The PDK used here is IHP SG13G2 with a modified .lib file: the timing, capacitance and power values were changed, while the .lef, .gds and wire RC files are unchanged. All results below are for the modified .lib, and differ from what the original PDK gives.

==> config.mk <==
export PLATFORM = ihp-sg13g2
export DESIGN_NAME = sid_voice_mixer_tdm
export DESIGN_NICKNAME = d
export VERILOG_FILES = /design/src/rtl/sid_mix_pkg.sv /design/src/rtl/sid_mac_lane.sv /design/src/rtl/sid_voice_mixer_tdm.sv
export SDC_FILE = /design/constraint.sdc
export NUM_CORES = 1
export LEC_CHECK = 0
export BUFFER_PORTS_ARGS = -buffer_cell sg13g2_buf_2
export CAP_MARGIN = 30
export CELL_PAD_IN_SITES_DETAIL_PLACEMENT = 1
export CELL_PAD_IN_SITES_GLOBAL_PLACEMENT = 1
export CORE_MARGIN = 20
export CORE_UTILIZATION = 35
export DETAILED_ROUTE_END_ITERATION = 10
export GPL_ROUTABILITY_DRIVEN = 0
export LIB_FILES = /design/modified/sg13g2_stdcell_typ_1p20V_25C.lib
export MAX_ROUTING_LAYER = Metal4
export PLACE_DENSITY = 0.73
export SYNTH_ARGS = -nofsm -noshare
export SYNTH_HDL_FRONTEND = slang
export SYNTH_SLANG_ARGS = --single-unit
==> constraint.sdc <==
create_clock -name i_clk -period 10.45 [get_ports i_clk]
set_clock_uncertainty 0.1 [all_clocks]
set_input_delay 2.09 -clock i_clk [delete_from_list [all_inputs] [get_ports i_clk]]
set_output_delay 2.09 -clock i_clk [all_outputs]
set_load 0.01 [all_outputs]
==> src/rtl/sid_mix_pkg.sv <==
// Shared definitions for the SID voice mixer.
//   - mix_state_t : scan sequencer state encoding
//   - acc_width   : accumulator width so that NUM_VOICES full-scale voices can never wrap
//   - scale_shift : right shift that brings voice*envelope back to OUT_W
//   - sat_to      : saturate a wide signed value to a signed width w
package sid_mix_pkg;

  typedef enum logic [2:0] {
    S_IDLE  = 3'd0,
    S_MAC   = 3'd1,
    S_DRAIN = 3'd2,
    S_MIX   = 3'd3,
    S_VOL   = 3'd4,
    S_DONE  = 3'd5
  } mix_state_t;

  localparam int VOL_W = 4;
  localparam int SAT_W = 64;

  function automatic int acc_width(input int out_w, input int n);
    return out_w + $clog2(n) + 1;
  endfunction

  function automatic int scale_shift(input int voice_w, input int env_w, input int out_w);
    return voice_w + env_w - out_w;
  endfunction

  function automatic logic signed [SAT_W-1:0] sat_to(input logic signed [SAT_W-1:0] x,
                                                      input int w);
    logic signed [SAT_W-1:0] hi;
    logic signed [SAT_W-1:0] lo;
    hi = (64'sd1 <<< (w - 1)) - 64'sd1;
    lo = -hi - 64'sd1;
    if (x > hi)      return hi;
    else if (x < lo) return lo;
    else             return x;
  endfunction

endpackage

==> src/rtl/sid_mac_lane.sv <==
// Registered signed x unsigned multiplier, one cycle of latency.
// Shared by the voice scan (voice * envelope) and the master-volume step
// (clip * volume). Shape matches a single DSP multiplier tile.
// Ports:
//   i_clk : clock
//   i_en  : product register enable
//   i_a   : signed multiplicand (two's complement)
//   i_b   : unsigned multiplier
//   o_p   : registered signed product, A_W+B_W+1 bits
module sid_mac_lane
  import sid_mix_pkg::*;
#(
  parameter int A_W = 16,
  parameter int B_W = 8
) (
  input  logic             i_clk,
  input  logic             i_en,
  input  logic [A_W-1:0]   i_a,
  input  logic [B_W-1:0]   i_b,
  output logic [A_W+B_W:0] o_p
);

  logic signed [A_W-1:0]   w_a;
  logic signed [B_W:0]     w_b;
  logic signed [A_W+B_W:0] r_p_p1;

  assign w_a = i_a;
  // Zero-extend so the unsigned operand stays positive in a signed multiply.
  assign w_b = {1'b0, i_b};

  // ---- stage p1: product register ----
  always_ff @(posedge i_clk) begin
    if (i_en) r_p_p1 <= w_a * w_b;
  end

  assign o_p = r_p_p1;

endmodule

==> src/rtl/sid_voice_mixer_tdm.sv <==
// N-voice SID output stage built around one time-multiplexed multiply lane.
// On each sample strobe the voice/envelope/control inputs are snapshotted,
// every voice is scaled by its envelope and steered to the filter or bypass
// accumulator, the bypass sum is mixed with the enabled filter returns,
// clipped, and scaled by master volume.
// Ports:
//   i_clk, i_rst           : clock, synchronous active-high reset
//   i_start                : sample strobe; starts one scan when idle
//   i_voice / i_env        : packed per-voice oscillator (offset binary) and envelope
//   i_filt / i_mute        : per-voice filter routing and bypass mute
//   i_mode                 : [0] LP, [1] BP, [2] HP return enable
//   i_volume               : master volume 0..15
//   i_filt_lp/bp/hp        : signed filter returns, read live during MIX
//   o_pre_filter, o_output : registered signed filter input and final sample
//   o_valid                : one-cycle pulse when outputs update
//   o_busy                 : scan in progress
//   o_overrun              : sticky, strobe arrived while busy
module sid_voice_mixer_tdm
  import sid_mix_pkg::*;
#(
  parameter int NUM_VOICES = 3,
  parameter int VOICE_W    = 12,
  parameter int ENV_W      = 8,
  parameter int OUT_W      = 16,
  parameter int HEADROOM   = 3
) (
  input  logic                          i_clk,
  input  logic                          i_rst,
  input  logic                          i_start,
  input  logic [NUM_VOICES*VOICE_W-1:0] i_voice,
  input  logic [NUM_VOICES*ENV_W-1:0]   i_env,
  input  logic [NUM_VOICES-1:0]         i_filt,
  input  logic [NUM_VOICES-1:0]         i_mute,
  input  logic [2:0]                    i_mode,
  input  logic [3:0]                    i_volume,
  input  logic [OUT_W-1:0]              i_filt_lp,
  input  logic [OUT_W-1:0]              i_filt_bp,
  input  logic [OUT_W-1:0]              i_filt_hp,
  output logic [OUT_W-1:0]              o_pre_filter,
  output logic [OUT_W-1:0]              o_output,
  output logic                          o_valid,
  output logic                          o_busy,
  output logic                          o_overrun
);

  localparam int ACC_W = acc_width(OUT_W, NUM_VOICES);
  localparam int SHIFT = scale_shift(VOICE_W, ENV_W, OUT_W);
  localparam int A_W   = (VOICE_W > OUT_W) ? VOICE_W : OUT_W;
  localparam int B_W   = (ENV_W > VOL_W) ? ENV_W : VOL_W;
  localparam int P_W   = A_W + B_W + 1;
  localparam int IDX_W = (NUM_VOICES > 1) ? $clog2(NUM_VOICES) : 1;
  localparam logic [IDX_W-1:0] LAST_IDX = IDX_W'(NUM_VOICES - 1);

  mix_state_t r_state, w_next;

  logic [VOICE_W-1:0]    r_voice [NUM_VOICES];
  logic [ENV_W-1:0]      r_env   [NUM_VOICES];
  logic [NUM_VOICES-1:0] r_filt, r_mute;
  logic [2:0]            r_mode;
  logic [3:0]            r_volume;
  logic [IDX_W-1:0]      r_idx;

  logic                     vld_p1, r_to_filt_p1, r_to_byp_p1;
  logic signed [ACC_W-1:0]  r_acc_filt, r_acc_byp;
  logic signed [OUT_W-1:0]  r_clip_p2, r_pre_p2;
  logic signed [OUT_W-1:0]  r_out, r_pre;
  logic                     r_valid, r_overrun;

  logic                     w_snap, w_issue;
  logic [A_W-1:0]           w_mul_a;
  logic [B_W-1:0]           w_mul_b;
  logic [P_W-1:0]           w_lane_p;
  logic signed [P_W-1:0]    w_prod;
  logic [VOICE_W-1:0]       w_cur;
  logic signed [VOICE_W-1:0] w_vs;
  logic signed [ACC_W-1:0]  w_amp;
  logic signed [OUT_W-1:0]  w_vol_out;
  logic signed [OUT_W-1:0]  w_byp_sat, w_filt_sat;
  logic signed [OUT_W-1:0]  w_lp, w_bp, w_hp;
  logic signed [OUT_W+1:0]  w_post;
  logic signed [OUT_W-1:0]  w_clip;

  // Offset binary -> two's complement: flip the MSB.
  assign w_cur = r_voice[r_idx];
  assign w_vs  = {~w_cur[VOICE_W-1], w_cur[VOICE_W-2:0]};

  sid_mac_lane #(
    .A_W (A_W),
    .B_W (B_W)
  ) u_lane (
    .i_clk (i_clk),
    .i_en  (1'b1),
    .i_a   (w_mul_a),
    .i_b   (w_mul_b),
    .o_p   (w_lane_p)
  );

  assign w_prod    = w_lane_p;
  // Magnitude of the scaled voice is below 2^(OUT_W-1-HEADROOM), so the
  // narrowing cast never drops significant bits.
  assign w_amp     = ACC_W'(w_prod >>> (SHIFT + HEADROOM));
  // |clip * volume / 16| < 2^(OUT_W-1): fits OUT_W; >>> floors toward -inf.
  assign w_vol_out = OUT_W'(w_prod >>> VOL_W);

  assign w_byp_sat  = OUT_W'(sat_to(SAT_W'(r_acc_byp), OUT_W));
  assign w_filt_sat = OUT_W'(sat_to(SAT_W'(r_acc_filt), OUT_W));
  assign w_lp       = r_mode[0] ? i_filt_lp : '0;
  assign w_bp       = r_mode[1] ? i_filt_bp : '0;
  assign w_hp       = r_mode[2] ? i_filt_hp : '0;
  // Four OUT_W terms cannot overflow OUT_W+2 bits.
  assign w_post     = (OUT_W+2)'(w_byp_sat) + (OUT_W+2)'(w_lp)
                    + (OUT_W+2)'(w_bp) + (OUT_W+2)'(w_hp);
  assign w_clip     = OUT_W'(sat_to(SAT_W'(w_post), OUT_W));

  // ---- state register ----
  always_ff @(posedge i_clk) begin
    if (i_rst) r_state <= S_IDLE;
    else       r_state <= w_next;
  end

  // ---- next state ----
  always_comb begin
    w_next = r_state;
    unique case (r_state)
      S_IDLE:  if (i_start) w_next = S_MAC;
      S_MAC:   if (r_idx == LAST_IDX) w_next = S_DRAIN;
      S_DRAIN: w_next = S_MIX;
      S_MIX:   w_next = S_VOL;
      S_VOL:   w_next = S_DONE;
      S_DONE:  w_next = S_IDLE;
      default: w_next = S_IDLE;
    endcase
  end

  // ---- state outputs: lane operand select and enables ----
  always_comb begin
    w_snap  = 1'b0;
    w_issue = 1'b0;
    w_mul_a = '0;
    w_mul_b = '0;
    unique case (r_state)
      S_IDLE: w_snap = i_start;
      S_MAC: begin
        w_issue = 1'b1;
        w_mul_a = A_W'(w_vs);
        w_mul_b = B_W'(r_env[r_idx]);
      end
      S_VOL: begin
        w_mul_a = A_W'(r_clip_p2);
        w_mul_b = B_W'(r_volume);
      end
      default: ;
    endcase
  end

  // ---- snapshot and data pipeline (no reset needed) ----
  always_ff @(posedge i_clk) begin
    if (w_snap) begin
      for (int i = 0; i < NUM_VOICES; i++) begin
        r_voice[i] <= i_voice[i*VOICE_W +: VOICE_W];
        r_env[i]   <= i_env[i*ENV_W +: ENV_W];
      end
      r_filt   <= i_filt;
      r_mute   <= i_mute;
      r_mode   <= i_mode;
      r_volume <= i_volume;
    end
    // ---- stage p1: route flags travel with the lane product ----
    r_to_filt_p1 <= r_filt[r_idx];
    r_to_byp_p1  <= ~r_filt[r_idx] & ~r_mute[r_idx];
    // ---- stage p2: mix result held for the volume step ----
    if (r_state == S_MIX) begin
      r_clip_p2 <= w_clip;
      r_pre_p2  <= w_filt_sat;
    end
  end

  // ---- control, accumulators and output registers ----
  always_ff @(posedge i_clk) begin
    if (i_rst) begin
      r_idx      <= '0;
      vld_p1     <= 1'b0;
      r_acc_filt <= '0;
      r_acc_byp  <= '0;
      r_out      <= '0;
      r_pre      <= '0;
      r_valid    <= 1'b0;
      r_overrun  <= 1'b0;
    end else begin
      r_valid <= 1'b0;
      vld_p1  <= w_issue;
      if (i_start && (r_state != S_IDLE)) r_overrun <= 1'b1;
      if (w_snap) begin
        r_idx      <= '0;
        r_acc_filt <= '0;
        r_acc_byp  <= '0;
      end
      if (r_state == S_MAC) r_idx <= (r_idx == LAST_IDX) ? '0 : r_idx + 1'b1;
      if (vld_p1) begin
        if (r_to_filt_p1) r_acc_filt <= r_acc_filt + w_amp;
        if (r_to_byp_p1)  r_acc_byp  <= r_acc_byp + w_amp;
      end
      if (r_state == S_DONE) begin
        r_out   <= w_vol_out;
        r_pre   <= r_pre_p2;
        r_valid <= 1'b1;
      end
    end
  end

  assign o_output     = r_out;
  assign o_pre_filter = r_pre;
  assign o_valid      = r_valid;
  assign o_busy       = (r_state != S_IDLE);
  assign o_overrun    = r_overrun;

endmodule

==> ihp-sg13g2_excerpts/config.mk <==
# From ihp-sg13g2/config.mk (excerpt)
# A value set with ?= is a default, which the design's own settings replace.
export DONT_USE_CELLS += \
sg13g2_lgcp_1 \
sg13g2_sighold \
sg13g2_slgcp_1 \
sg13g2_dfrbp_2
export CORE_MARGIN ?= 17.5
export PLACE_DENSITY ?= 0.65
export MIN_ROUTING_LAYER    ?= Metal2
export MAX_ROUTING_LAYER    ?= Metal5
==> ihp-sg13g2_excerpts/tech.lef <==
# From ihp-sg13g2/lef/sg13g2_tech.lef (excerpt)
LAYER Metal2
  TYPE ROUTING ;
  DIRECTION VERTICAL ;
  PITCH 0.48 ;
  WIDTH 0.20 ;
END Metal2
LAYER Metal3
  TYPE ROUTING ;
  DIRECTION HORIZONTAL ;
  PITCH 0.42 ;
  WIDTH 0.20 ;
END Metal3
LAYER Metal4
  TYPE ROUTING ;
  DIRECTION VERTICAL ;
  PITCH 0.48 ;
  WIDTH 0.20 ;
END Metal4
LAYER Metal5
  TYPE ROUTING ;
  DIRECTION HORIZONTAL ;
  PITCH 0.42 ;
  WIDTH 0.20 ;
END Metal5
# From ihp-sg13g2/lef/sg13g2_stdcell.lef (excerpt)
SITE CoreSite
  CLASS CORE ;
  SIZE 0.48 BY 3.78 ;
END CoreSite
==> ihp-sg13g2_excerpts/setRC.tcl <==
# From ihp-sg13g2/setRC.tcl (excerpt)
# Resistance in kohm and capacitance in pF, per um of wire. Final timing uses extracted values instead.
set_layer_rc -layer Metal2 -resistance 2.53519E-03 -capacitance 1.69121E-04
set_layer_rc -layer Metal3 -resistance 1.54329E-03 -capacitance 1.82832E-04
set_layer_rc -layer Metal4 -resistance 6.31424E-04 -capacitance 1.66454E-04
set_layer_rc -layer Metal5 -resistance 6.84051E-04 -capacitance 8.57431E-05
set_wire_rc -signal -resistance 2.07259E-03 -capacitance 1.73072E-04
set_wire_rc -clock -resistance 2.48603E-03 -capacitance 1.44812E-04
==> ihp-sg13g2_excerpts/modified/cells.lib <==
/* modified .lib: these are not the original PDK's values */
/* An excerpt, not the whole library; the values are the modified ones that the flow read. It holds,
   for a selection of cell families, the type with the most instances after synthesis of the first
   run. It also covers part of the worst setup path after layout of the first run. Delay tables are
   given for some arcs of that path, cut to the rows and columns near its slews and loads. Where
   several tables fit an arc's edges, the slowest sets its delay; tables that set no delay on this
   path are left out. The other tables are samples, cut to their first index points. Everything else
   is left out. */
/* /design/modified/sg13g2_stdcell_typ_1p20V_25C.lib (modified) */
library (sg13g2_stdcell_typ_1p20V_25C) {
  delay_model : table_lookup;
  capacitive_load_unit (1,pf);
  leakage_power_unit : "1pW";
  time_unit : "1ns";
  voltage_unit : "1V";
  input_threshold_pct_fall : 50;
  input_threshold_pct_rise : 50;
  nom_voltage : 1.2;
  output_threshold_pct_fall : 50;
  output_threshold_pct_rise : 50;
  slew_lower_threshold_pct_fall : 20;
  slew_lower_threshold_pct_rise : 20;
  slew_upper_threshold_pct_fall : 80;
  slew_upper_threshold_pct_rise : 80;
  power_lut_template (POWER_7x7ds1) {
    variable_1 : input_transition_time;
    variable_2 : total_output_net_capacitance;
  }
  lu_table_template (TIMING_DELAY_7x7ds1) {
    variable_1 : input_net_transition;
    variable_2 : total_output_net_capacitance;
  }
  power_lut_template (passive_POWER_7x1ds1) {
    variable_1 : input_transition_time;
  }
  cell (sg13g2_a21o_2) {
    area : 14.5152;
    pin (X) {
      direction : "output";
      function : "((A1*A2)+B1)";
      timing () {
        related_pin : "A2";
        timing_sense : positive_unate;
        timing_type : combinational;
        when : "!B1";
        cell_rise (TIMING_DELAY_7x7ds1) {
          index_1 ("0.0966, 0.174, 0.3294");
          index_2 ("0.001, 0.0468, 0.078");
          values ( \
            "0.124156, 0.202096, 0.246234", \
            "0.149722, 0.229063, 0.273381", \
            "0.188454, 0.271042, 0.315094" \
          );
        }
      }
    }
    pin (A1) {
      direction : "input";
      capacitance : 0.00298569;
      rise_capacitance : 0.00295058;
      fall_capacitance : 0.00302081;
    }
    pin (A2) {
      direction : "input";
      capacitance : 0.00297915;
      rise_capacitance : 0.00300703;
      fall_capacitance : 0.00295127;
    }
    pin (B1) {
      direction : "input";
      capacitance : 0.00283099;
      rise_capacitance : 0.00287913;
      fall_capacitance : 0.00278284;
    }
  }
  cell (sg13g2_a21oi_1) {
    area : 9.072;
    cell_leakage_power : 154.544;
    pin (Y) {
      direction : "output";
      function : "!((A1*A2)+B1)";
    }
    pin (A1) {
      direction : "input";
      capacitance : 0.00310434;
      rise_capacitance : 0.0030755;
      fall_capacitance : 0.00313318;
    }
    pin (A2) {
      direction : "input";
      capacitance : 0.00314097;
      rise_capacitance : 0.00318869;
      fall_capacitance : 0.00309325;
    }
    pin (B1) {
      direction : "input";
      capacitance : 0.00296464;
      rise_capacitance : 0.00303726;
      fall_capacitance : 0.00289202;
    }
  }
  cell (sg13g2_and2_1) {
    area : 9.072;
    cell_leakage_power : 195.406;
    pin (X) {
      direction : "output";
      function : "(A*B)";
      timing () {
        related_pin : "A";
        timing_sense : positive_unate;
        timing_type : combinational;
        cell_fall (TIMING_DELAY_7x7ds1) {
          index_1 ("0.0186, 0.0966");
          index_2 ("0.001, 0.0234");
          values ( \
            "0.06371, 0.126897", \
            "0.101629, 0.166391" \
          );
        }
      }
    }
    pin (A) {
      direction : "input";
      capacitance : 0.00185607;
      rise_capacitance : 0.00185739;
      fall_capacitance : 0.00185474;
    }
    pin (B) {
      direction : "input";
      capacitance : 0.00185137;
      rise_capacitance : 0.00189033;
      fall_capacitance : 0.0018124;
    }
  }
  cell (sg13g2_buf_1) {
    area : 7.2576;
    cell_leakage_power : 141.206;
    pin (X) {
      direction : "output";
      function : "A";
      timing () {
        related_pin : "A";
        timing_sense : positive_unate;
        timing_type : combinational;
        cell_fall (TIMING_DELAY_7x7ds1) {
          index_1 ("0.174, 0.3294");
          index_2 ("0.001, 0.0234, 0.039");
          values ( \
            "0.0748489, 0.116059, 0.140951", \
            "0.0942348, 0.138158, 0.162982" \
          );
        }
      }
    }
    pin (A) {
      direction : "input";
      capacitance : 0.00169754;
      rise_capacitance : 0.00171955;
      fall_capacitance : 0.00167554;
    }
  }
  cell (sg13g2_dfrbpq_1) {
    area : 48.9888;
    cell_leakage_power : 1255.87;
    pin (Q) {
      direction : "output";
      function : "IQ";
      timing () {
        related_pin : "CLK";
        timing_sense : non_unate;
        timing_type : rising_edge;
        cell_rise (TIMING_DELAY_7x7ds1) {
          index_1 ("0.0186, 0.0966, 0.174");
          index_2 ("0.001, 0.0234");
          values ( \
            "0.214147, 0.303532", \
            "0.26562, 0.355792", \
            "0.300786, 0.390793" \
          );
        }
      }
    }
    pin (CLK) {
      direction : "input";
      capacitance : 0.00240962;
      rise_capacitance : 0.00258333;
      fall_capacitance : 0.00220696;
      internal_power () {
        rise_power (passive_POWER_7x1ds1) {
          index_1 ("0.0186, 0.0966, 0.174");
          values ( \
            "0.0106049, 0.0102341, 0.0102594" \
          );
        }
      }
    }
    pin (D) {
      direction : "input";
      capacitance : 0.00123507;
      rise_capacitance : 0.00122629;
      fall_capacitance : 0.00124386;
    }
    pin (RESET_B) {
      direction : "input";
      capacitance : 0.00442539;
      rise_capacitance : 0.00443403;
      fall_capacitance : 0.00441819;
    }
    ff (IQ,IQN) {
      clear : "RESET_B'";
      clocked_on : "CLK";
      next_state : "D";
    }
  }
  cell (sg13g2_inv_1) {
    area : 5.4432;
    cell_leakage_power : 124.116;
    pin (Y) {
      direction : "output";
      function : "!(A)";
      timing () {
        related_pin : "A";
        timing_sense : negative_unate;
        timing_type : combinational;
        cell_rise (TIMING_DELAY_7x7ds1) {
          index_1 ("0.0186, 0.0966");
          index_2 ("0.001, 0.0234");
          values ( \
            "0.0185082, 0.0764072", \
            "0.0358501, 0.114641" \
          );
        }
      }
    }
    pin (A) {
      direction : "input";
      capacitance : 0.00275275;
      rise_capacitance : 0.00280243;
      fall_capacitance : 0.00270308;
    }
  }
  cell (sg13g2_mux2_1) {
    area : 18.144;
    cell_leakage_power : 396.606;
    pin (X) {
      direction : "output";
      function : "(!S*A0)+(S*A1)";
      timing () {
        related_pin : "A0";
        timing_sense : positive_unate;
        timing_type : combinational;
        cell_rise (TIMING_DELAY_7x7ds1) {
          index_1 ("0.0186, 0.0966, 0.174");
          index_2 ("0.001, 0.0234");
          values ( \
            "0.0940926, 0.1782", \
            "0.136389, 0.220893", \
            "0.165171, 0.250739" \
          );
        }
      }
    }
    pin (A0) {
      direction : "input";
      capacitance : 0.00236347;
      rise_capacitance : 0.00239956;
      fall_capacitance : 0.00232737;
    }
    pin (A1) {
      direction : "input";
      capacitance : 0.00245192;
      rise_capacitance : 0.00248787;
      fall_capacitance : 0.00241597;
    }
    pin (S) {
      direction : "input";
      capacitance : 0.00429276;
      rise_capacitance : 0.0043321;
      fall_capacitance : 0.00425343;
    }
  }
  cell (sg13g2_nand2_1) {
    area : 7.2576;
    cell_leakage_power : 123.493;
    pin (Y) {
      direction : "output";
      function : "!(A*B)";
      timing () {
        related_pin : "B";
        timing_sense : negative_unate;
        timing_type : combinational;
        cell_fall (TIMING_DELAY_7x7ds1) {
          index_1 ("0.0186, 0.0966, 0.174");
          index_2 ("0.001, 0.0234, 0.039");
          values ( \
            "0.0357621, 0.130739, 0.195696", \
            "0.0608883, 0.168361, 0.234119", \
            "0.0754506, 0.200286, 0.269282" \
          );
        }
      }
      internal_power () {
        related_pin : "B";
        rise_power (POWER_7x7ds1) {
          index_1 ("0.0186, 0.0966");
          index_2 ("0.001, 0.0234");
          values ( \
            "0.00191815, 0.00206323", \
            "0.00176814, 0.00192937" \
          );
        }
      }
    }
    pin (A) {
      direction : "input";
      capacitance : 0.00225103;
      rise_capacitance : 0.00228356;
      fall_capacitance : 0.00221849;
    }
    pin (B) {
      direction : "input";
      capacitance : 0.00232293;
      rise_capacitance : 0.0024149;
      fall_capacitance : 0.00223096;
    }
  }
  cell (sg13g2_nor2_1) {
    area : 7.2576;
    cell_leakage_power : 135.165;
    pin (Y) {
      direction : "output";
      function : "!(A+B)";
    }
    pin (A) {
      direction : "input";
      capacitance : 0.00316231;
      rise_capacitance : 0.00313267;
      fall_capacitance : 0.00319195;
    }
    pin (B) {
      direction : "input";
      capacitance : 0.00303582;
      rise_capacitance : 0.00311248;
      fall_capacitance : 0.00295915;
    }
  }
  cell (sg13g2_nor2_2) {
    area : 10.8864;
    pin (Y) {
      direction : "output";
      function : "!(A+B)";
      timing () {
        related_pin : "A";
        timing_sense : negative_unate;
        timing_type : combinational;
        cell_rise (TIMING_DELAY_7x7ds1) {
          index_1 ("0.0186, 0.0966");
          index_2 ("0.001, 0.0234");
          values ( \
            "0.0504251, 0.13594", \
            "0.080292, 0.175229" \
          );
        }
      }
    }
    pin (A) {
      direction : "input";
      capacitance : 0.00603545;
      rise_capacitance : 0.0059879;
      fall_capacitance : 0.006083;
    }
    pin (B) {
      direction : "input";
      capacitance : 0.00582849;
      rise_capacitance : 0.00598116;
      fall_capacitance : 0.00567581;
    }
  }
  cell (sg13g2_o21ai_1) {
    area : 9.072;
    cell_leakage_power : 236.817;
    pin (Y) {
      direction : "output";
      function : "!((A1+A2)*B1)";
      timing () {
        related_pin : "B1";
        timing_sense : negative_unate;
        timing_type : combinational;
        when : "(!A1 * A2)";
        cell_rise (TIMING_DELAY_7x7ds1) {
          index_1 ("0.0186, 0.0966, 0.174");
          index_2 ("0.001, 0.0234");
          values ( \
            "0.0317157, 0.125674", \
            "0.0604903, 0.17818", \
            "0.0756399, 0.221974" \
          );
        }
      }
    }
    pin (A1) {
      direction : "input";
      capacitance : 0.00293325;
      rise_capacitance : 0.00301384;
      fall_capacitance : 0.00285266;
    }
    pin (A2) {
      direction : "input";
      capacitance : 0.00290632;
      rise_capacitance : 0.00306896;
      fall_capacitance : 0.00274368;
    }
    pin (B1) {
      direction : "input";
      capacitance : 0.00279238;
      rise_capacitance : 0.00287067;
      fall_capacitance : 0.00271409;
    }
  }
  cell (sg13g2_or2_1) {
    area : 9.072;
    cell_leakage_power : 298.727;
    pin (X) {
      direction : "output";
      function : "(A+B)";
    }
    pin (A) {
      direction : "input";
      capacitance : 0.00209844;
      rise_capacitance : 0.00209041;
      fall_capacitance : 0.00210646;
    }
    pin (B) {
      direction : "input";
      capacitance : 0.00195255;
      rise_capacitance : 0.00199662;
      fall_capacitance : 0.00190848;
    }
  }
  cell (sg13g2_or4_1) {
    area : 14.5152;
    pin (X) {
      direction : "output";
      function : "(A+B+C+D)";
      timing () {
        related_pin : "A";
        timing_sense : positive_unate;
        timing_type : combinational;
        cell_fall (TIMING_DELAY_7x7ds1) {
          index_1 ("0.0186, 0.0966, 0.174, 0.3294");
          index_2 ("0.001, 0.0234, 0.039, 0.0648");
          values ( \
            "0.253402, 0.371677, 0.427523, 0.512213", \
            "0.289014, 0.40726, 0.464084, 0.54808", \
            "0.314703, 0.433801, 0.490145, 0.574988", \
            "0.353023, 0.475049, 0.532376, 0.617645" \
          );
        }
      }
    }
    pin (A) {
      direction : "input";
      capacitance : 0.00219967;
      rise_capacitance : 0.00221087;
      fall_capacitance : 0.00218848;
    }
    pin (B) {
      direction : "input";
      capacitance : 0.00212258;
      rise_capacitance : 0.00215241;
      fall_capacitance : 0.00209275;
    }
    pin (C) {
      direction : "input";
      capacitance : 0.00209473;
      rise_capacitance : 0.00213806;
      fall_capacitance : 0.00205141;
    }
    pin (D) {
      direction : "input";
      capacitance : 0.00202495;
      rise_capacitance : 0.00211358;
      fall_capacitance : 0.00193631;
    }
  }
  cell (sg13g2_tiehi) {
    area : 7.2576;
    cell_leakage_power : 119.036;
    pin (L_HI) {
      direction : "output";
      function : "1";
    }
  }
  cell (sg13g2_xnor2_1) {
    area : 14.5152;
    cell_leakage_power : 317.47;
    pin (Y) {
      direction : "output";
      function : "!(A^B)";
      timing () {
        related_pin : "A";
        timing_sense : positive_unate;
        timing_type : combinational;
        when : "B";
        cell_fall (TIMING_DELAY_7x7ds1) {
          index_1 ("0.0966, 0.174, 0.3294");
          index_2 ("0.001, 0.0234, 0.039");
          values ( \
            "0.0768485, 0.14666, 0.193046", \
            "0.0937253, 0.163881, 0.210217", \
            "0.117964, 0.188901, 0.235302" \
          );
        }
      }
      internal_power () {
        related_pin : "B";
        rise_power (POWER_7x7ds1) {
          index_1 ("0.0186, 0.0966, 0.174");
          index_2 ("0.001, 0.0234");
          values ( \
            "0.00596599, 0.0059412", \
            "0.0057131, 0.00583134", \
            "0.00571729, 0.0058418" \
          );
        }
      }
    }
    pin (A) {
      direction : "input";
      capacitance : 0.00421634;
      rise_capacitance : 0.00424124;
      fall_capacitance : 0.00419145;
    }
    pin (B) {
      direction : "input";
      capacitance : 0.00381623;
      rise_capacitance : 0.00383221;
      fall_capacitance : 0.00380026;
    }
  }
}
(results with the modified .lib)
# [Word-level counts from Yosys, hierarchy flattened]
# Memory sizes are Yosys's and may differ from the RTL's. A register that Yosys moved wholly into a read port is not among the register bits.
# Index checks and enable logic that the tools add are counted.
# W data, S select, Z words.
[classes] mul=1 n_addsub=6 n_mux=34 n_bitwise=4 eq_ne=8 n_reduce_logical=5 magnitude_cmp=7
[ops] op="$mux W19" n=6
[ops] op="$mux W16" n=7
[ops] op="$add A19 B18 Y19" n=2
[ops] op="$gt A19 B16 Y1 const B" n=2
[ops] op="$lt A19 B16 Y1 const B" n=2
[ops] op="$pmux W16 S2" n=1
[ops] op="$mul A16 B9 Y25" n=1
[ops] op="$add A17 B16 Y18" n=1
[ops] op="$add A18 B16 Y18" n=1
[ops] op="$gt A18 B16 Y1 const B" n=1
[ops] op="$lt A18 B16 Y1 const B" n=1
[ops] op="$add A16 B16 Y17" n=1
[ops] op="$pmux W8 S2" n=1
[ops] op="$pmux W3 S5" n=1
[ops] op="$mux W2" n=7
[ops] op="$mux W1" n=7
[ops] op="$eq A3 B2 Y1 const B" n=2
[ops] op="$eq A3 B3 Y1 const B" n=2
[ops] op="$mux W3" n=2
[ops] op="$bmux W1 S2" n=2
[ops] op="$eq A3 B1 Y1 const B" n=1
[ops] op="$logic_not A3 Y1" n=1
[ops] op="$lt A2 B3 Y1 const B" n=1
[ops] op="$not A1 Y1" n=3
[ops] op="9 further kinds" n=9
[totals] elab_cells=85 output_inout_bits=35 input_bits=124 n_memories=2 mem_bits_rw=60 register_bits=150
[memory_table] name="r_voice" words=3 word_bits=12 read_ports=1 rd_clocked_by_memory_dff=1 wr=3 line_no="sid_voice_mixer_tdm.sv:56" rtl="logic [VOICE_W-1:0] r_voice [NUM_VOICES];"
[memory_table] name="r_env" words=3 word_bits=8 read_ports=1 rd_clocked_by_memory_dff=1 wr=3 line_no="sid_voice_mixer_tdm.sv:57" rtl="logic [ENV_W-1:0] r_env [NUM_VOICES];"

# [Longest topological paths before layout]
# Gate-level depths: netlist of the first run.
[depth] word_depth=8 mapped_depth=33 mapped_depth_nobuf=22

# [Modules after synthesis]
# A second synthesis of the first run with hierarchy kept.
[unflattened] cells_unflattened=2916 hier_area_um2=37469.1
[by_module_without_submodules] module="sid_voice_mixer_tdm" n_inst=1 area_each_um2=24761.1 cells_per_inst=1735 seq_area_each_um2=9160.9
[by_module_without_submodules] module="sid_mac_lane" n_inst=1 area_each_um2=12708.0 cells_per_inst=1181 seq_area_each_um2=1175.7

# [Least setup slack after synthesis of the first run]
# No wires, ideal clock.
[synth_path] kind="in2reg" startpoint="input port i_filt_lp[0]" endpoint="register r_clip_p2[14]" path_stages=24 setup_time_ns=0.180 path_buffers=4 slack_ns=5.294 t_required_ns=10.170 arrival_ns=4.876 path_cell_list="nand2_1 > xnor2_1 > xnor2_1 > nor2_2 > nand2_1 > a221oi_1 > a21o_2 > o21ai_1 > o21ai_1 > buf_2 > nor4_1 > or4_1 > o21ai_1 > a21o_1 > buf_8 > a221oi_1 > nor4_2 > nand2b_1 > a221oi_1 > or4_1 > buf_4 > buf_8 > and2_1 > o21ai_1"
[synth_between] elab_chain_len=6 word_cells_on_any_way=7 classes_between="3 x add/sub; 2 x order compare; 2 x mux"
[synth_lines] element="start: declaration" line_no="sid_voice_mixer_tdm.sv:36" rtl="input logic [OUT_W-1:0] i_filt_lp,"
[synth_lines] element="$mux W16 (*)" line_no="sid_voice_mixer_tdm.sv:107" rtl="assign w_lp = r_mode[0] ? i_filt_lp : '0;"
[synth_lines] element="$add A16 B16 Y17 (*)" line_no="sid_voice_mixer_tdm.sv:111" rtl="assign w_post = (OUT_W+2)'(w_byp_sat) + (OUT_W+2)'(w_lp)"
[synth_lines] element="$add A17 B16 Y18 (*)" line_no="sid_voice_mixer_tdm.sv:112" rtl="+ (OUT_W+2)'(w_bp) + (OUT_W+2)'(w_hp);"
[synth_lines] element="$add A18 B16 Y18 (*)" line_no="sid_voice_mixer_tdm.sv:112"
[synth_lines] element="$lt A18 B16 Y1" line_no="sid_mix_pkg.sv:35" rtl="else if (x < lo) return lo;"
[synth_lines] element="$mux W16" line_no="sid_mix_pkg.sv:35"
[synth_lines] element="end signal: assignment" line_no="sid_voice_mixer_tdm.sv:173" rtl="r_clip_p2 <= w_clip;"
[synth_lines] element="end: declaration" line_no="sid_voice_mixer_tdm.sv:65" rtl="logic signed [OUT_W-1:0] r_clip_p2, r_pre_p2;"
# Every way passes the cells marked *; elsewhere a longest branch is shown, timed or not.
# A chain may end at the register's enable or synchronous reset.

# [Worst setup path after layout of the first run]
[layout_path] startpoint="input port i_filt_lp[0]" endpoint="register r_clip_p2[7]"
# The elaborated chain is that of the path after synthesis.

# [Use of the excerpt's cells after synthesis of the first run]
[synth_cell_usage] lib_cell="nand2_1" n=347 area_um2=2518.4
[synth_cell_usage] lib_cell="o21ai_1" n=224 area_um2=2032.1
[synth_cell_usage] lib_cell="buf_1" n=213 area_um2=1545.9
[synth_cell_usage] lib_cell="nor2_1" n=206 area_um2=1495.1
[synth_cell_usage] lib_cell="dfrbpq_1" n=203 area_um2=9944.7
[synth_cell_usage] lib_cell="xnor2_1" n=193 area_um2=2801.4
[synth_cell_usage] lib_cell="a21oi_1" n=179 area_um2=1623.9
[synth_cell_usage] lib_cell="mux2_1" n=115 area_um2=2086.6
[synth_cell_usage] lib_cell="inv_1" n=72 area_um2=391.9
[synth_cell_usage] lib_cell="and2_1" n=64 area_um2=580.6
[synth_cell_usage] lib_cell="or2_1" n=30 area_um2=272.2
[synth_cell_usage] lib_cell="nor2_2" n=13 area_um2=141.5
[synth_cell_usage] lib_cell="or4_1" n=6 area_um2=87.1
[synth_cell_usage] lib_cell="a21o_2" n=2 area_um2=29.0
[synth_cell_usage] lib_cell="tiehi" n=1 area_um2=7.3
[synth_cell_usage] lib_cell="types not in the excerpt (25)" n=597 area_um2=7035.5
[synth_cell_usage] lib_cell="total" n=2465 area_um2=32593.1

# [Cell delays on the worst setup path of the routed design of the first run]
# With extracted wires. A load is pins plus wire; the timer also models wire resistance, so a delay can differ from the table's value at that load.
[layout_launch] kind="in2reg" port_arrival_ns=2.0900
[layout_path_arcs] lib_cell="buf_2" arc="A -> X" edges="rise -> rise" wire_delay_in_ns=0.0000 input_transition_ns=0.0001 fanout=1 load_cap_pF=0.0079 arc_delay_ns=0.0410
[layout_path_arcs] lib_cell="nand2_1" arc="B -> Y" edges="rise -> fall" wire_delay_in_ns=0.0001 input_transition_ns=0.0190 fanout=4 load_cap_pF=0.0250 arc_delay_ns=0.1372
[layout_path_arcs] lib_cell="xnor2_1" arc="A -> Y" edges="fall -> fall" wire_delay_in_ns=0.0005 input_transition_ns=0.1648 fanout=1 load_cap_pF=0.0072 arc_delay_ns=0.1112
[layout_path_arcs] lib_cell="xnor2_1" arc="B -> Y" edges="fall -> fall" wire_delay_in_ns=0.0001 input_transition_ns=0.0524 fanout=2 load_cap_pF=0.0124 arc_delay_ns=0.0957
[layout_path_arcs] lib_cell="nor2_2" arc="A -> Y" edges="fall -> rise" wire_delay_in_ns=0.0001 input_transition_ns=0.0680 fanout=4 load_cap_pF=0.0162 arc_delay_ns=0.1311
[layout_path_arcs] lib_cell="nand2_1" arc="A -> Y" edges="rise -> fall" wire_delay_in_ns=0.0001 input_transition_ns=0.1378 fanout=1 load_cap_pF=0.0092 arc_delay_ns=0.1076
[layout_path_arcs] lib_cell="a221oi_1" arc="A2 -> Y" edges="fall -> rise" wire_delay_in_ns=0.0001 input_transition_ns=0.0826 fanout=1 load_cap_pF=0.0046 arc_delay_ns=0.1752
[layout_path_arcs] lib_cell="a21o_2" arc="A2 -> X" edges="rise -> rise" wire_delay_in_ns=0.0000 input_transition_ns=0.1339 fanout=2 load_cap_pF=0.0118 arc_delay_ns=0.1549
[layout_path_arcs] lib_cell="o21ai_1" arc="A1 -> Y" edges="rise -> fall" wire_delay_in_ns=0.0002 input_transition_ns=0.0422 fanout=2 load_cap_pF=0.0110 arc_delay_ns=0.1187
[layout_path_arcs] lib_cell="o21ai_1" arc="A2 -> Y" edges="fall -> rise" wire_delay_in_ns=0.0001 input_transition_ns=0.0991 fanout=5 load_cap_pF=0.0281 arc_delay_ns=0.3450
[layout_path_arcs] lib_cell="nor4_1" arc="A -> Y" edges="rise -> fall" wire_delay_in_ns=0.0007 input_transition_ns=0.3638 fanout=1 load_cap_pF=0.0048 arc_delay_ns=0.1786
[layout_path_arcs] lib_cell="or4_1" arc="A -> X" edges="fall -> fall" wire_delay_in_ns=0.0000 input_transition_ns=0.1232 fanout=2 load_cap_pF=0.0090 arc_delay_ns=0.3400
[layout_path_arcs] lib_cell="o21ai_1" arc="A1 -> Y" edges="fall -> rise" wire_delay_in_ns=0.0001 input_transition_ns=0.0809 fanout=3 load_cap_pF=0.0134 arc_delay_ns=0.2152
[layout_path_arcs] lib_cell="a21o_1" arc="A1 -> X" edges="rise -> rise" wire_delay_in_ns=0.0001 input_transition_ns=0.1971 fanout=4 load_cap_pF=0.0201 arc_delay_ns=0.2091
[layout_path_arcs] lib_cell="a221oi_1" arc="C1 -> Y" edges="rise -> fall" wire_delay_in_ns=0.0002 input_transition_ns=0.0950 fanout=1 load_cap_pF=0.0086 arc_delay_ns=0.0742
[layout_path_arcs] lib_cell="nor4_2" arc="B -> Y" edges="fall -> rise" wire_delay_in_ns=0.0001 input_transition_ns=0.1063 fanout=5 load_cap_pF=0.0235 arc_delay_ns=0.3452
[layout_path_arcs] lib_cell="nand2b_1" arc="A_N -> Y" edges="rise -> rise" wire_delay_in_ns=0.0003 input_transition_ns=0.3180 fanout=1 load_cap_pF=0.0052 arc_delay_ns=0.1499
[layout_path_arcs] lib_cell="a221oi_1" arc="A1 -> Y" edges="rise -> fall" wire_delay_in_ns=0.0000 input_transition_ns=0.0454 fanout=3 load_cap_pF=0.0131 arc_delay_ns=0.1186
[layout_path_arcs] lib_cell="or4_1" arc="A -> X" edges="fall -> fall" wire_delay_in_ns=0.0002 input_transition_ns=0.1429 fanout=8 load_cap_pF=0.0305 arc_delay_ns=0.4485
[layout_path_arcs] lib_cell="buf_1" arc="A -> X" edges="fall -> fall" wire_delay_in_ns=0.0004 input_transition_ns=0.1748 fanout=8 load_cap_pF=0.0319 arc_delay_ns=0.1295
[layout_path_arcs] lib_cell="and2_1" arc="A -> X" edges="fall -> fall" wire_delay_in_ns=0.0002 input_transition_ns=0.0749 fanout=1 load_cap_pF=0.0034 arc_delay_ns=0.0978
[layout_path_arcs] lib_cell="o21ai_1" arc="B1 -> Y" edges="fall -> rise" wire_delay_in_ns=0.0000 input_transition_ns=0.0258 fanout=1 load_cap_pF=0.0051 arc_delay_ns=0.0518
[layout_capture] arrival_ns=5.8697 t_required_ns=10.3173 slack_ns=4.4476

(results with the modified .lib)
==> impl_metrics.tcl, run 1 <==
set metrics [dict create \
    cts_buffer_depth 3 \
    dr_wl_metal4_um 2675 \
    max-vdd-ir-drop_mv 2.900 \
    ys.flop_type "dfrbpq_1" \
    io_buffer_count 158 \
    preCtsSetupSlack_ns 4.327 \
    drv_slew 0 \
    drv_fanout 0 \
    cap_violations 0 \
    min_period_ns 6.002 \
    cts_tree "built" \
    max_stage_delay_ns 0.45 \
    synthesis.area_um2 32600 \
    wl_metal2_um 41830 \
    dr_wl_metal3_um 33990 \
    grt_first_pass_wirelength_um 120100 \
    io_pins 159 \
    yosys-top-cells-area "dfrbpq_1, xnor2_1, nand2_1" \
    ant_nets 0 \
    crit_chain "buf_2 -> nand2_1 -> xnor2_1 -> xnor2_1 -> nor2_2 -> nand2_1 -> a221oi_1 -> a21o_2 -> o21ai_1 -> o21ai_1 -> nor4_1 -> or4_1 -> o21ai_1 -> a21o_1 -> a221oi_1 -> nor4_2 -> nand2b_1 -> a221oi_1 -> or4_1 -> buf_1 -> and2_1 -> o21ai_1" \
    post-route-util_pct 38.38 \
    hp-class "flip-flop to flip-flop" \
    drive_gt1_share_pct 9.232 \
    muxShareOfSynthArea_pct 6.519 \
    worst_slack_ns 4.448 \
    cp_slowest_cell "or4_1" \
    ctsResizeCount 0 \
    die_w_um 345.2 \
    syn_avg_cell_area_um2 13.22 \
    clock-sinks 203 \
    crit_top_cell "o21ai_1" \
    synth_most_common_cell "nand2_1" \
    ys_ff_latch 203 \
    grt_setup_unrepaired "false" \
    critPathCaptureType "flip-flop" \
    final_nets 2819 \
    clock.fmax_ghz 0.1666 \
    vias_per_cell 6.169 \
    crit_fanout 8 \
    synth_xor_area_share_pct 11.45 \
    synthSimpleGateAreaFrac_pct 24.25 \
    dr.pass1.iters 5 \
    power_leakage_nw 6910 \
    dpl.cell_count 2662 \
    area_delta_synth_final_pct 8.522 \
    setup_viol_count_final 0 \
    synth_cell_types 40 \
    critPathRequiredTime_ns 10.32 \
    layout.cells.non_filler 2697 \
    final_cell_area_um2 35370 \
    synthTopCellsByCount "nand2_1, o21ai_1, buf_1" \
    synth_top_area_share_pct 30.51 \
    routed_wl_um 78490 \
    grt_pass1_vias 17300 \
    netlist_instances 2465 \
    yosysSeqAreaShare_pct 30.51 \
    status "finished clean" \
    taps 0 \
    dp_hpwl_um 64830 \
    synth_comb_area_leader "simple AND/OR/NAND/NOR gates" \
    track_usage_pct 11.62 \
    setup_tns_ns 0 \
    critical_path_class "primary input to flip-flop" \
    arrival_ns 5.87 \
    grt_max_degree 9 \
    htreeDepth 2 \
    die_h_um 345.2 \
    dieArea_um2 119100 \
    cts_root_buf "buf_16" \
    wl_per_cell_um 29.10 \
    grt_antenna_before_repair 0 \
    cp-start-kind "primary input" \
    start_util_pct 35.36 \
    postCtsHoldBufs 0 \
    synth_compound_area_share_pct 17.98 \
    slew-limit-headroom_pct 70.25 \
    num_vias 16640 \
    clkSlewWorstSetupHoldPaths_ns 0.02 \
    worst_pin_slew_ns 0.7459 \
    drc_errors 0 \
    overflow 0 \
    postPlaceCellArea_um2 33850 \
    yosysWarnings 3 \
    cts_setup_buffers 0 \
    num_rows 80 \
    numCtsBuffers 31 \
    drtIter0Drc 861 \
    diodes 0 \
    p_per_area_nw_per_um2 66.70 \
    synth_top_area_cell "dfrbpq_1" \
    hold_viol_final 0 \
    core_um2 92170 \
    insertion_delay_ns 0.17 \
    fin_crit_sh_pct 57.44 \
]
==> power breakdown <==
part           total, mW  switching (mW)  internal (mW)
registers           1.14          0.0490           1.09
clock network      0.686           0.213          0.467
logic              0.532           0.316          0.215
==> kinds of logic (layout without fill, tap and decap cells) <==
kind of cell | after synthesis | count (layout)
AND/OR/NAND/NOR | 939 | 939
AO/OA/AOI/OAI | 579 | 579
buffers and inverters | 370 | 400
XOR/XNOR | 257 | 257
flip-flops | 203 | 203
multiplexers | 116 | 116
other | 1 | 203
==> critical path, delay by kind of cell <==
family	cells	cell delay, ns
compound gates	9	1.46
simple gates	9	1.95
xor+xnor	2	0.21
buf+inv	2	0.17
==> layout make-up <==
class                   count  area [um2]
repair buffers            290        2391
inverters                  75       413.7
clock buffers              34        1520
tie cells                 203        1473
flip-flops and latches    203        9945
clock inverters             1       7.258
fillers                  6857       56800
multi-input cells        1891       19620
==> layer usage <==
metal / share of wire (%) / track usage, %
Metal4: 3.4 / 0.3100
Metal5: 0 / -
Metal3: 43 / 13.17
Metal2: 53 / 21.00
==> final timing paths <==
check / start / to / slack (ns) / cells past startpoint
hold / removal: u_lane.o_p[6] / o_output[2] / 0.26 / 2
hold reg to reg: u_lane.o_p[6] / o_output[2] / 0.26 / 2
setup reg to reg: r_state[0] / u_lane.o_p[18] / 5.11 / 22
setup / recovery: i_filt_lp[0] / r_clip_p2[7] / 4.45 / 22
==> metrics by stage <==
step                power, mW  hold WS (ns)
finish                  2.359        0.2598
global route            2.462        0.2849
CTS                     2.363        0.2658
detailed placement      1.673        0.2577
global placement        1.647        0.2470
floorplan               1.538        0.2326
==> state kept, by name (all words and copies together) (netlist names), 2 cells and up, named ones only <==
| name | count |
|---|---|
| r_voice | 36 |
| r_env | 24 |
| r_acc_byp | 19 |
| r_acc_filt | 19 |
| o_output | 16 |
| o_pre_filter | 16 |
| r_clip_p2 | 16 |
| r_pre_p2 | 16 |
| u_lane.o_p | 16 |
| r_volume | 4 |
| r_filt | 3 |
| r_mode | 3 |
| r_mute | 3 |
| r_state | 3 |
| r_idx | 2 |
==> cell usage in the layout, fill, tap and decap left out, drive strengths merged <==
| master | synthesis | routed |
|---|---|---|
| mux4 | 1 | 1 |
| o21ai | 224 | 224 |
| nor4 | 15 | 15 |
| nand3 | 72 | 72 |
| xor2 | 64 | 64 |
| nand2 | 350 | 350 |
| inv | 75 | 76 |
| nand2b | 40 | 40 |
| nor2 | 219 | 219 |
| mux2 | 115 | 115 |
| and3 | 15 | 15 |
| nand3b | 9 | 9 |
| a21oi | 199 | 199 |
| xnor2 | 193 | 193 |
| a21o | 57 | 57 |
| a22oi | 68 | 68 |
| or3 | 9 | 9 |
| tiehi | 1 | 203 |
| or2 | 30 | 30 |
| a221oi | 31 | 31 |
| nand4 | 20 | 20 |
| or4 | 6 | 6 |
| and2 | 64 | 64 |
| nor2b | 50 | 50 |
| nor3 | 35 | 35 |
| and4 | 5 | 5 |
| buf | 295 | 324 |
| dfrbpq | 203 | 203 |
Note: power is estimated with default switching activity, not from simulation.
==> run 2, diff against run 1 <==
--- a/config.mk
+++ b/config.mk
@@ -15,7 +15,7 @@
 export GPL_ROUTABILITY_DRIVEN = 0
 export LIB_FILES = /design/modified/sg13g2_stdcell_typ_1p20V_25C.lib
 export MAX_ROUTING_LAYER = Metal4
-export PLACE_DENSITY = 0.73
+export PLACE_DENSITY = 0.76
 export SYNTH_ARGS = -nofsm -noshare
 export SYNTH_HDL_FRONTEND = slang
 export SYNTH_SLANG_ARGS = --single-unit
==> constraint.sdc (replaced) <==
create_clock -name i_clk -period 5.2 [get_ports i_clk]
set_clock_uncertainty 0.1 [all_clocks]
set_input_delay 1.04 -clock i_clk [delete_from_list [all_inputs] [get_ports i_clk]]
set_output_delay 1.04 -clock i_clk [all_outputs]
set_load 0.01 [all_outputs]
(results with the modified .lib)
==> impl_metrics.tcl, run 2 (synthesized netlist as in run 1, its figures left out) <==
set metrics [dict create \
    slew-limit-headroom_pct 78.02 \
    largest_reg_flops 36 \
    vias_per_cell 6.151 \
    crit_chain "buf_2 -> and2_1 -> nor3_1 -> a21oi_2 -> o21ai_1 -> nand3_1 -> o21ai_1 -> a21oi_1 -> xnor2_1 -> o21ai_1 -> buf_1 -> nor4_1 -> or4_1 -> o21ai_1 -> a21o_1 -> a221oi_1 -> nor4_2 -> nand2b_1 -> a221oi_1 -> or4_1 -> buf_1 -> buf_1 -> and2_1 -> o21ai_1" \
    diodes 0 \
    cap_violations 0 \
    setup_viol_count_final 0 \
    wl_metal2_um 41600 \
    p_comb_share_pct 22.8 \
    critPathCaptureType "flip-flop" \
    worstRegToRegCells 24 \
    cp.depth 24 \
    die_h_um 345.2 \
    drtIter0Drc 842 \
    postPlaceCellArea_um2 33940 \
    p_int_mw 3.556 \
    post-route-util_pct 38.51 \
    wl_per_cell_um 28.65 \
    min_period_ns 4.671 \
    core_um2 92170 \
    drive_gt1_share_pct 9.208 \
    num_rows 80 \
    dieArea_um2 119100 \
    grt_antenna_before_repair 0 \
    die_w_um 345.2 \
    max-vdd-ir-drop_mv 2.577 \
    grt_max_degree 9 \
    r2r_setup_slack_ns 0.61 \
    p_switching_mw 1.144 \
    routed_wl_um 77800 \
    dr_wl_metal4_um 2438 \
    grt_setup_unrepaired "false" \
    min-delay-start "u_lane.o_p[5]" \
    numCtsBuffers 31 \
    taps 0 \
    cts_tree "built" \
    fin_crit_sh_pct 89.83 \
    worst_slack_ns 0.5288 \
    cp_slowest_cell "or4_1" \
    worst_pin_slew_ns 0.5511 \
    insertion_delay_ns 0.16 \
    clock.fmax_ghz 0.2141 \
    power_leakage_nw 6890 \
    postCtsHoldBufs 0 \
    critical_path.startpoint "i_filt_bp[2]" \
    cts_buffer_depth 3 \
    htreeDepth 2 \
    ctsResizeCount 0 \
    largest_register "r_voice" \
    critical_path_class "primary input to flip-flop" \
    min_path_cells 2 \
    critPathRequiredTime_ns 5.06 \
    io_buffer_count 158 \
    clock-sinks 203 \
    preCtsSetupSlack_ns 0.4076 \
    cpLargestDelayFamily "simple AND/OR/NAND/NOR gates" \
    swShare_pct 24.30 \
    final_nets 2837 \
    grt_pass1_vias 17460 \
    ant_nets 0 \
    io_pins 159 \
    area_delta_synth_final_pct 8.890 \
    fillers 6833 \
    status "finished clean" \
    cts_root_buf "buf_16" \
    max_stage_delay_ns 0.34 \
    setup_tns_ns 0 \
    top_regs "r_voice: 36 flops, r_env: 24 flops" \
    final_cell_area_um2 35490 \
    cp-start-kind "primary input" \
    grt_first_pass_wirelength_um 120000 \
    seq_power_share_pct 48.5 \
    num_vias 16700 \
    track_usage_pct 11.59 \
    final_cell_mix "nand2_1, o21ai_1, nor2_1" \
    hp-class "flip-flop to flip-flop" \
    drv_fanout 0 \
    overflow 0 \
    arrival_ns 4.53 \
    crit_top_cell "o21ai_1" \
    cp.buffers_inverters 4 \
    cts_setup_buffers 0 \
    p_clk_share_pct 28.6 \
    start_util_pct 35.36 \
    dr.pass1.iters 5 \
    p_per_area_nw_per_um2 132.6 \
    final_common_cell "nand2_1" \
    hold_viol_final 0 \
    drv_slew 0 \
    endpoint "r_clip_p2[8]" \
    drc_errors 0 \
    dp_hpwl_um 65030 \
    r2r_end "u_lane.o_p[18]" \
    dr_wl_metal3_um 33760 \
    clkSlewWorstSetupHoldPaths_ns 0.02 \
    crit_fanout 8 \
]
run 2: metal layers:
layer   vias up  track usage (%)  part of all wire (%)
Metal4        0           0.2673                   3.1
Metal2     7691            20.86                    53
Metal1     8643                -                     -
Metal5        -                -                     0
Metal3      365            13.22                    43
run 2: cell type report:
| type | count | area (um2) | share of cell area, % |
|---|---|---|---|
| clock buffers | 33 | 1497 | 4.217 |
| flip-flops and latches | 203 | 9945 | 28.02 |
| multi-input cells | 1891 | 19620 | 55.29 |
| inverters | 75 | 413.7 | 1.166 |
| clock inverters | 2 | 16.33 | 0.04601 |
| tie cells | 203 | 1473 | 4.151 |
| repair buffers | 308 | 2526 | 7.116 |
run 2: worst min path at each step:
stage / endpoint
after global placement: r_pre_p2[5]
after global routing: o_output[1]
after floorplan: o_output[0]
after CTS: o_output[1]
final: o_output[1]
after detailed placement: o_output[1]
run 2: tightest hold or removal path, delay by kind of cell (launching register included):
kind | cells | cell delay (ns)
AO/OA/AOI/OAI | 1 | 0.05
flip-flops | 1 | 0.22
AND/OR/NAND/NOR | 1 | 0.04
run 2: power groups by stage:
stage                     logic (mW)  clock network (mW)  registers [mW]
after floorplan                0.862                   0            2.23
after global placement          1.01                   0            2.30
after detailed placement        1.06                   0            2.30
after CTS                       1.07                1.37            2.29
after global routing            1.19                1.43            2.30
final                           1.07                1.35            2.28
run 2: metrics by stage:
stage / hold WS [ns] / instances / total power, mW
after CTS: 0.2532 / 2710 / 4.723
after global placement: 0.2529 / 2675 / 3.312
after detailed placement: 0.2550 / 2675 / 3.360
after floorplan: 0.2326 / 2667 / 3.090
after global routing: 0.2692 / 2715 / 4.916
final: 0.2573 / 2715 / 4.707
==> run 3, diff against run 2 <==
--- a/config.mk
+++ b/config.mk
@@ -5,12 +5,14 @@
 export SDC_FILE = /design/constraint.sdc
 export NUM_CORES = 1
 export LEC_CHECK = 0
-export BUFFER_PORTS_ARGS = -buffer_cell sg13g2_buf_2
+export ABC_AREA = 1
+export BUFFER_PORTS_ARGS = -buffer_cell sg13g2_buf_1
 export CAP_MARGIN = 30
 export CELL_PAD_IN_SITES_DETAIL_PLACEMENT = 1
 export CELL_PAD_IN_SITES_GLOBAL_PLACEMENT = 1
 export CORE_MARGIN = 20
 export CORE_UTILIZATION = 35
+export CTS_BUF_LIST = sg13g2_buf_4
 export DETAILED_ROUTE_END_ITERATION = 10
 export GPL_ROUTABILITY_DRIVEN = 0
 export LIB_FILES = /design/modified/sg13g2_stdcell_typ_1p20V_25C.lib
(results with the modified .lib)
==> impl_metrics.tcl, run 3 <==
set metrics [dict create \
    metal2_usage_pct 20.56 \
    io_pins 159 \
    top_regs "r_voice: 36 flops, r_env: 24 flops" \
    worst_slack_ns 1.653 \
    crit_top_cell "nand2_2" \
    fin_crit_sh_pct 68.22 \
    syn_avg_cell_area_um2 13.30 \
    yosys-top-cells-area "dfrbpq_1, nand2_1, xnor2_1" \
    die_h_um 331.2 \
    yosysWarnings 3 \
    synth_cell_types 38 \
    ant_nets 0 \
    status "finished clean" \
    ys.flop_type "dfrbpq_1" \
    crit_fanout 8 \
    final_common_cell "nand2_1" \
    synth_compound_area_share_pct 11.04 \
    netlist_instances 2232 \
    preCtsSetupSlack_ns 1.517 \
    ys_ff_latch 203 \
    cpLargestDelayFamily "simple AND/OR/NAND/NOR gates" \
    dieArea_um2 109700 \
    wl_metal2_um 37640 \
    core_um2 83560 \
    worst_pin_slew_ns 0.5305 \
    use_metal3_pct 11.61 \
    drtIter0Drc 544 \
    cap_violations 0 \
    num_rows 76 \
    power_leakage_nw 6180 \
    largest_register "r_voice" \
    wl_per_cell_um 25.31 \
    drv_fanout 0 \
    synth_xor_area_share_pct 14.38 \
    max_stage_delay_ns 0.59 \
    drv_slew 0 \
    cp-start-kind "flip-flop" \
    clock-sinks 203 \
    cp.buffers_inverters 3 \
    yosysSeqAreaShare_pct 33.51 \
    dp_hpwl_um 55020 \
    synth_comb_area_leader "simple AND/OR/NAND/NOR gates" \
    overflow 0 \
    min_period_ns 3.547 \
    cts_setup_buffers 0 \
    synth_top_area_cell "dfrbpq_1" \
    muxShareOfSynthArea_pct 4.525 \
    routed_wl_um 66000 \
    num_vias 14010 \
    postCtsHoldBufs 0 \
    synthSimpleGateAreaFrac_pct 25.14 \
    synthTopCellsByCount "nand2_1, inv_1, dfrbpq_1" \
    grtUsagemetal4_pct 0.05835 \
    diodes 0 \
    clkSlewWorstSetupHoldPaths_ns 0.03 \
    synth_top_area_share_pct 33.51 \
    final_cell_mix "nand2_1, inv_1, buf_1" \
    dr_wl_metal4_um 1408 \
    grt_pass1_vias 14950 \
    critPathRequiredTime_ns 5.20 \
    dpl.cell_count 2522 \
    grt_max_degree 9 \
    drive_gt1_share_pct 6.365 \
    taps 0 \
    cp_slowest_cell "o21ai_1" \
    area_delta_synth_final_pct 8.181 \
    hp-class "flip-flop to flip-flop" \
    slew-limit-headroom_pct 78.84 \
    critPathCaptureType "flip-flop" \
    grt_antenna_before_repair 0 \
    die_w_um 331.2 \
    cts_root_buf "buf_4" \
    io_buffer_count 158 \
    clock.fmax_ghz 0.2819 \
    arrival_ns 3.55 \
    htreeDepth 3 \
    cts_tree "built" \
    layout.cells.non_filler 2608 \
    setup_tns_ns 0 \
    p_per_area_nw_per_um2 202.2 \
    dr_wl_metal3_um 26950 \
    grt_first_pass_wirelength_um 102100 \
    ctsResizeCount 0 \
    dr.pass1.iters 4 \
    track_usage_pct 10.81 \
    synth_most_common_cell "nand2_1" \
    synthesis.area_um2 29670 \
    cts_buffer_depth 3 \
    vias_per_cell 5.370 \
    drc_errors 0 \
    max-vdd-ir-drop_mv 4.999 \
    largest_reg_flops 36 \
    grt_setup_unrepaired "false" \
    start_util_pct 35.51 \
    critical_path_class "flip-flop to flip-flop" \
    numCtsBuffers 57 \
    final_nets 2705 \
    busiest_layer "Metal2" \
    insertion_delay_ns 0.26 \
    setup_viol_count_final 0 \
    hold_viol_final 0 \
]
run 3: final timing paths:
path,endpoint,depth (start not counted),startpoint,slack (ns)
worst max-delay path,u_lane.o_p[18],27,r_state[1],1.65
worst min-delay path,o_overrun,2,o_overrun,0.27
worst max register to register,u_lane.o_p[18],27,r_state[1],1.65
worst min register to register,o_overrun,2,o_overrun,0.27
run 3: power breakdown:
part           total [mW]  internal (mW)  switching [mW]
Sequential           2.84           2.65           0.191
Clock               0.821          0.416           0.399
Combinational        2.83           1.19            1.64
Total                6.49           4.26            2.23
run 3: layout make-up:
cell class | count | area [um2]
Tie cell | 203 | 1473
Timing Repair Buffer | 252 | 1829
Sequential cell | 203 | 9945
Fill cell | 6354 | 51460
Clock inverter | 29 | 166.9
Clock buffer | 57 | 827.4
Multi-Input combinational cell | 1599 | 16350
Inverter | 265 | 1515
run 3: worst reg2reg max path: stages (launching register included):
cell and delay, ns:
dfrbpq_1 0.31, inv_4 0.05, nand3_1 0.37, o21ai_1 0.59
buf_1 0.19, nand2_1 0.11, xnor2_1 0.10, o21ai_1 0.18
xnor2_1 0.11, nand2_1 0.07, nand2_1 0.06, xor2_1 0.11
xor2_1 0.10, or2_2 0.13, nand2_2 0.05, inv_2 0.03
nand3_1 0.09, nand2_2 0.05, nand2_2 0.05, nand3_1 0.06
nand3_1 0.11, nand2_2 0.05, nand3_1 0.09, nand2_2 0.06
nand2_2 0.05, nand2_2 0.03, nand2_2 0.04, xnor2_1 0.06
run 3: kinds of logic (layout without fill, tap and decap cells):
| group | Yosys count | after routing |
|---|---|---|
| buffers and inverters | 429 | 603 |
| DFF | 203 | 203 |
| muxes | 74 | 74 |
| AOI/OAI and AO/OA | 329 | 329 |
| xor gates and xnor gates | 294 | 294 |
| and+or+nand+nor | 902 | 902 |
| other | 1 | 203 |
run 3: metrics by stage:
stage	hold slack [ns]	area, um2	util, %	power [mW]
4_1_cts	0.2755	32100	38.42	6.540
6_report	0.2746	32100	38.42	6.492
2_1_floorplan	0.2434	31140	-	5.133
5_1_grt	0.3013	32100	38.42	6.980
3_5_place_dp	0.2654	31110	37.23	5.694
3_3_place_gp	0.2539	31110	37.23	5.576
run 3: per-layer routing:
metal,up-vias,share of wire [%]
Metal3,174,41
Metal5,-,0
Metal1,7602,-
Metal4,0,2.1
Metal2,6229,57
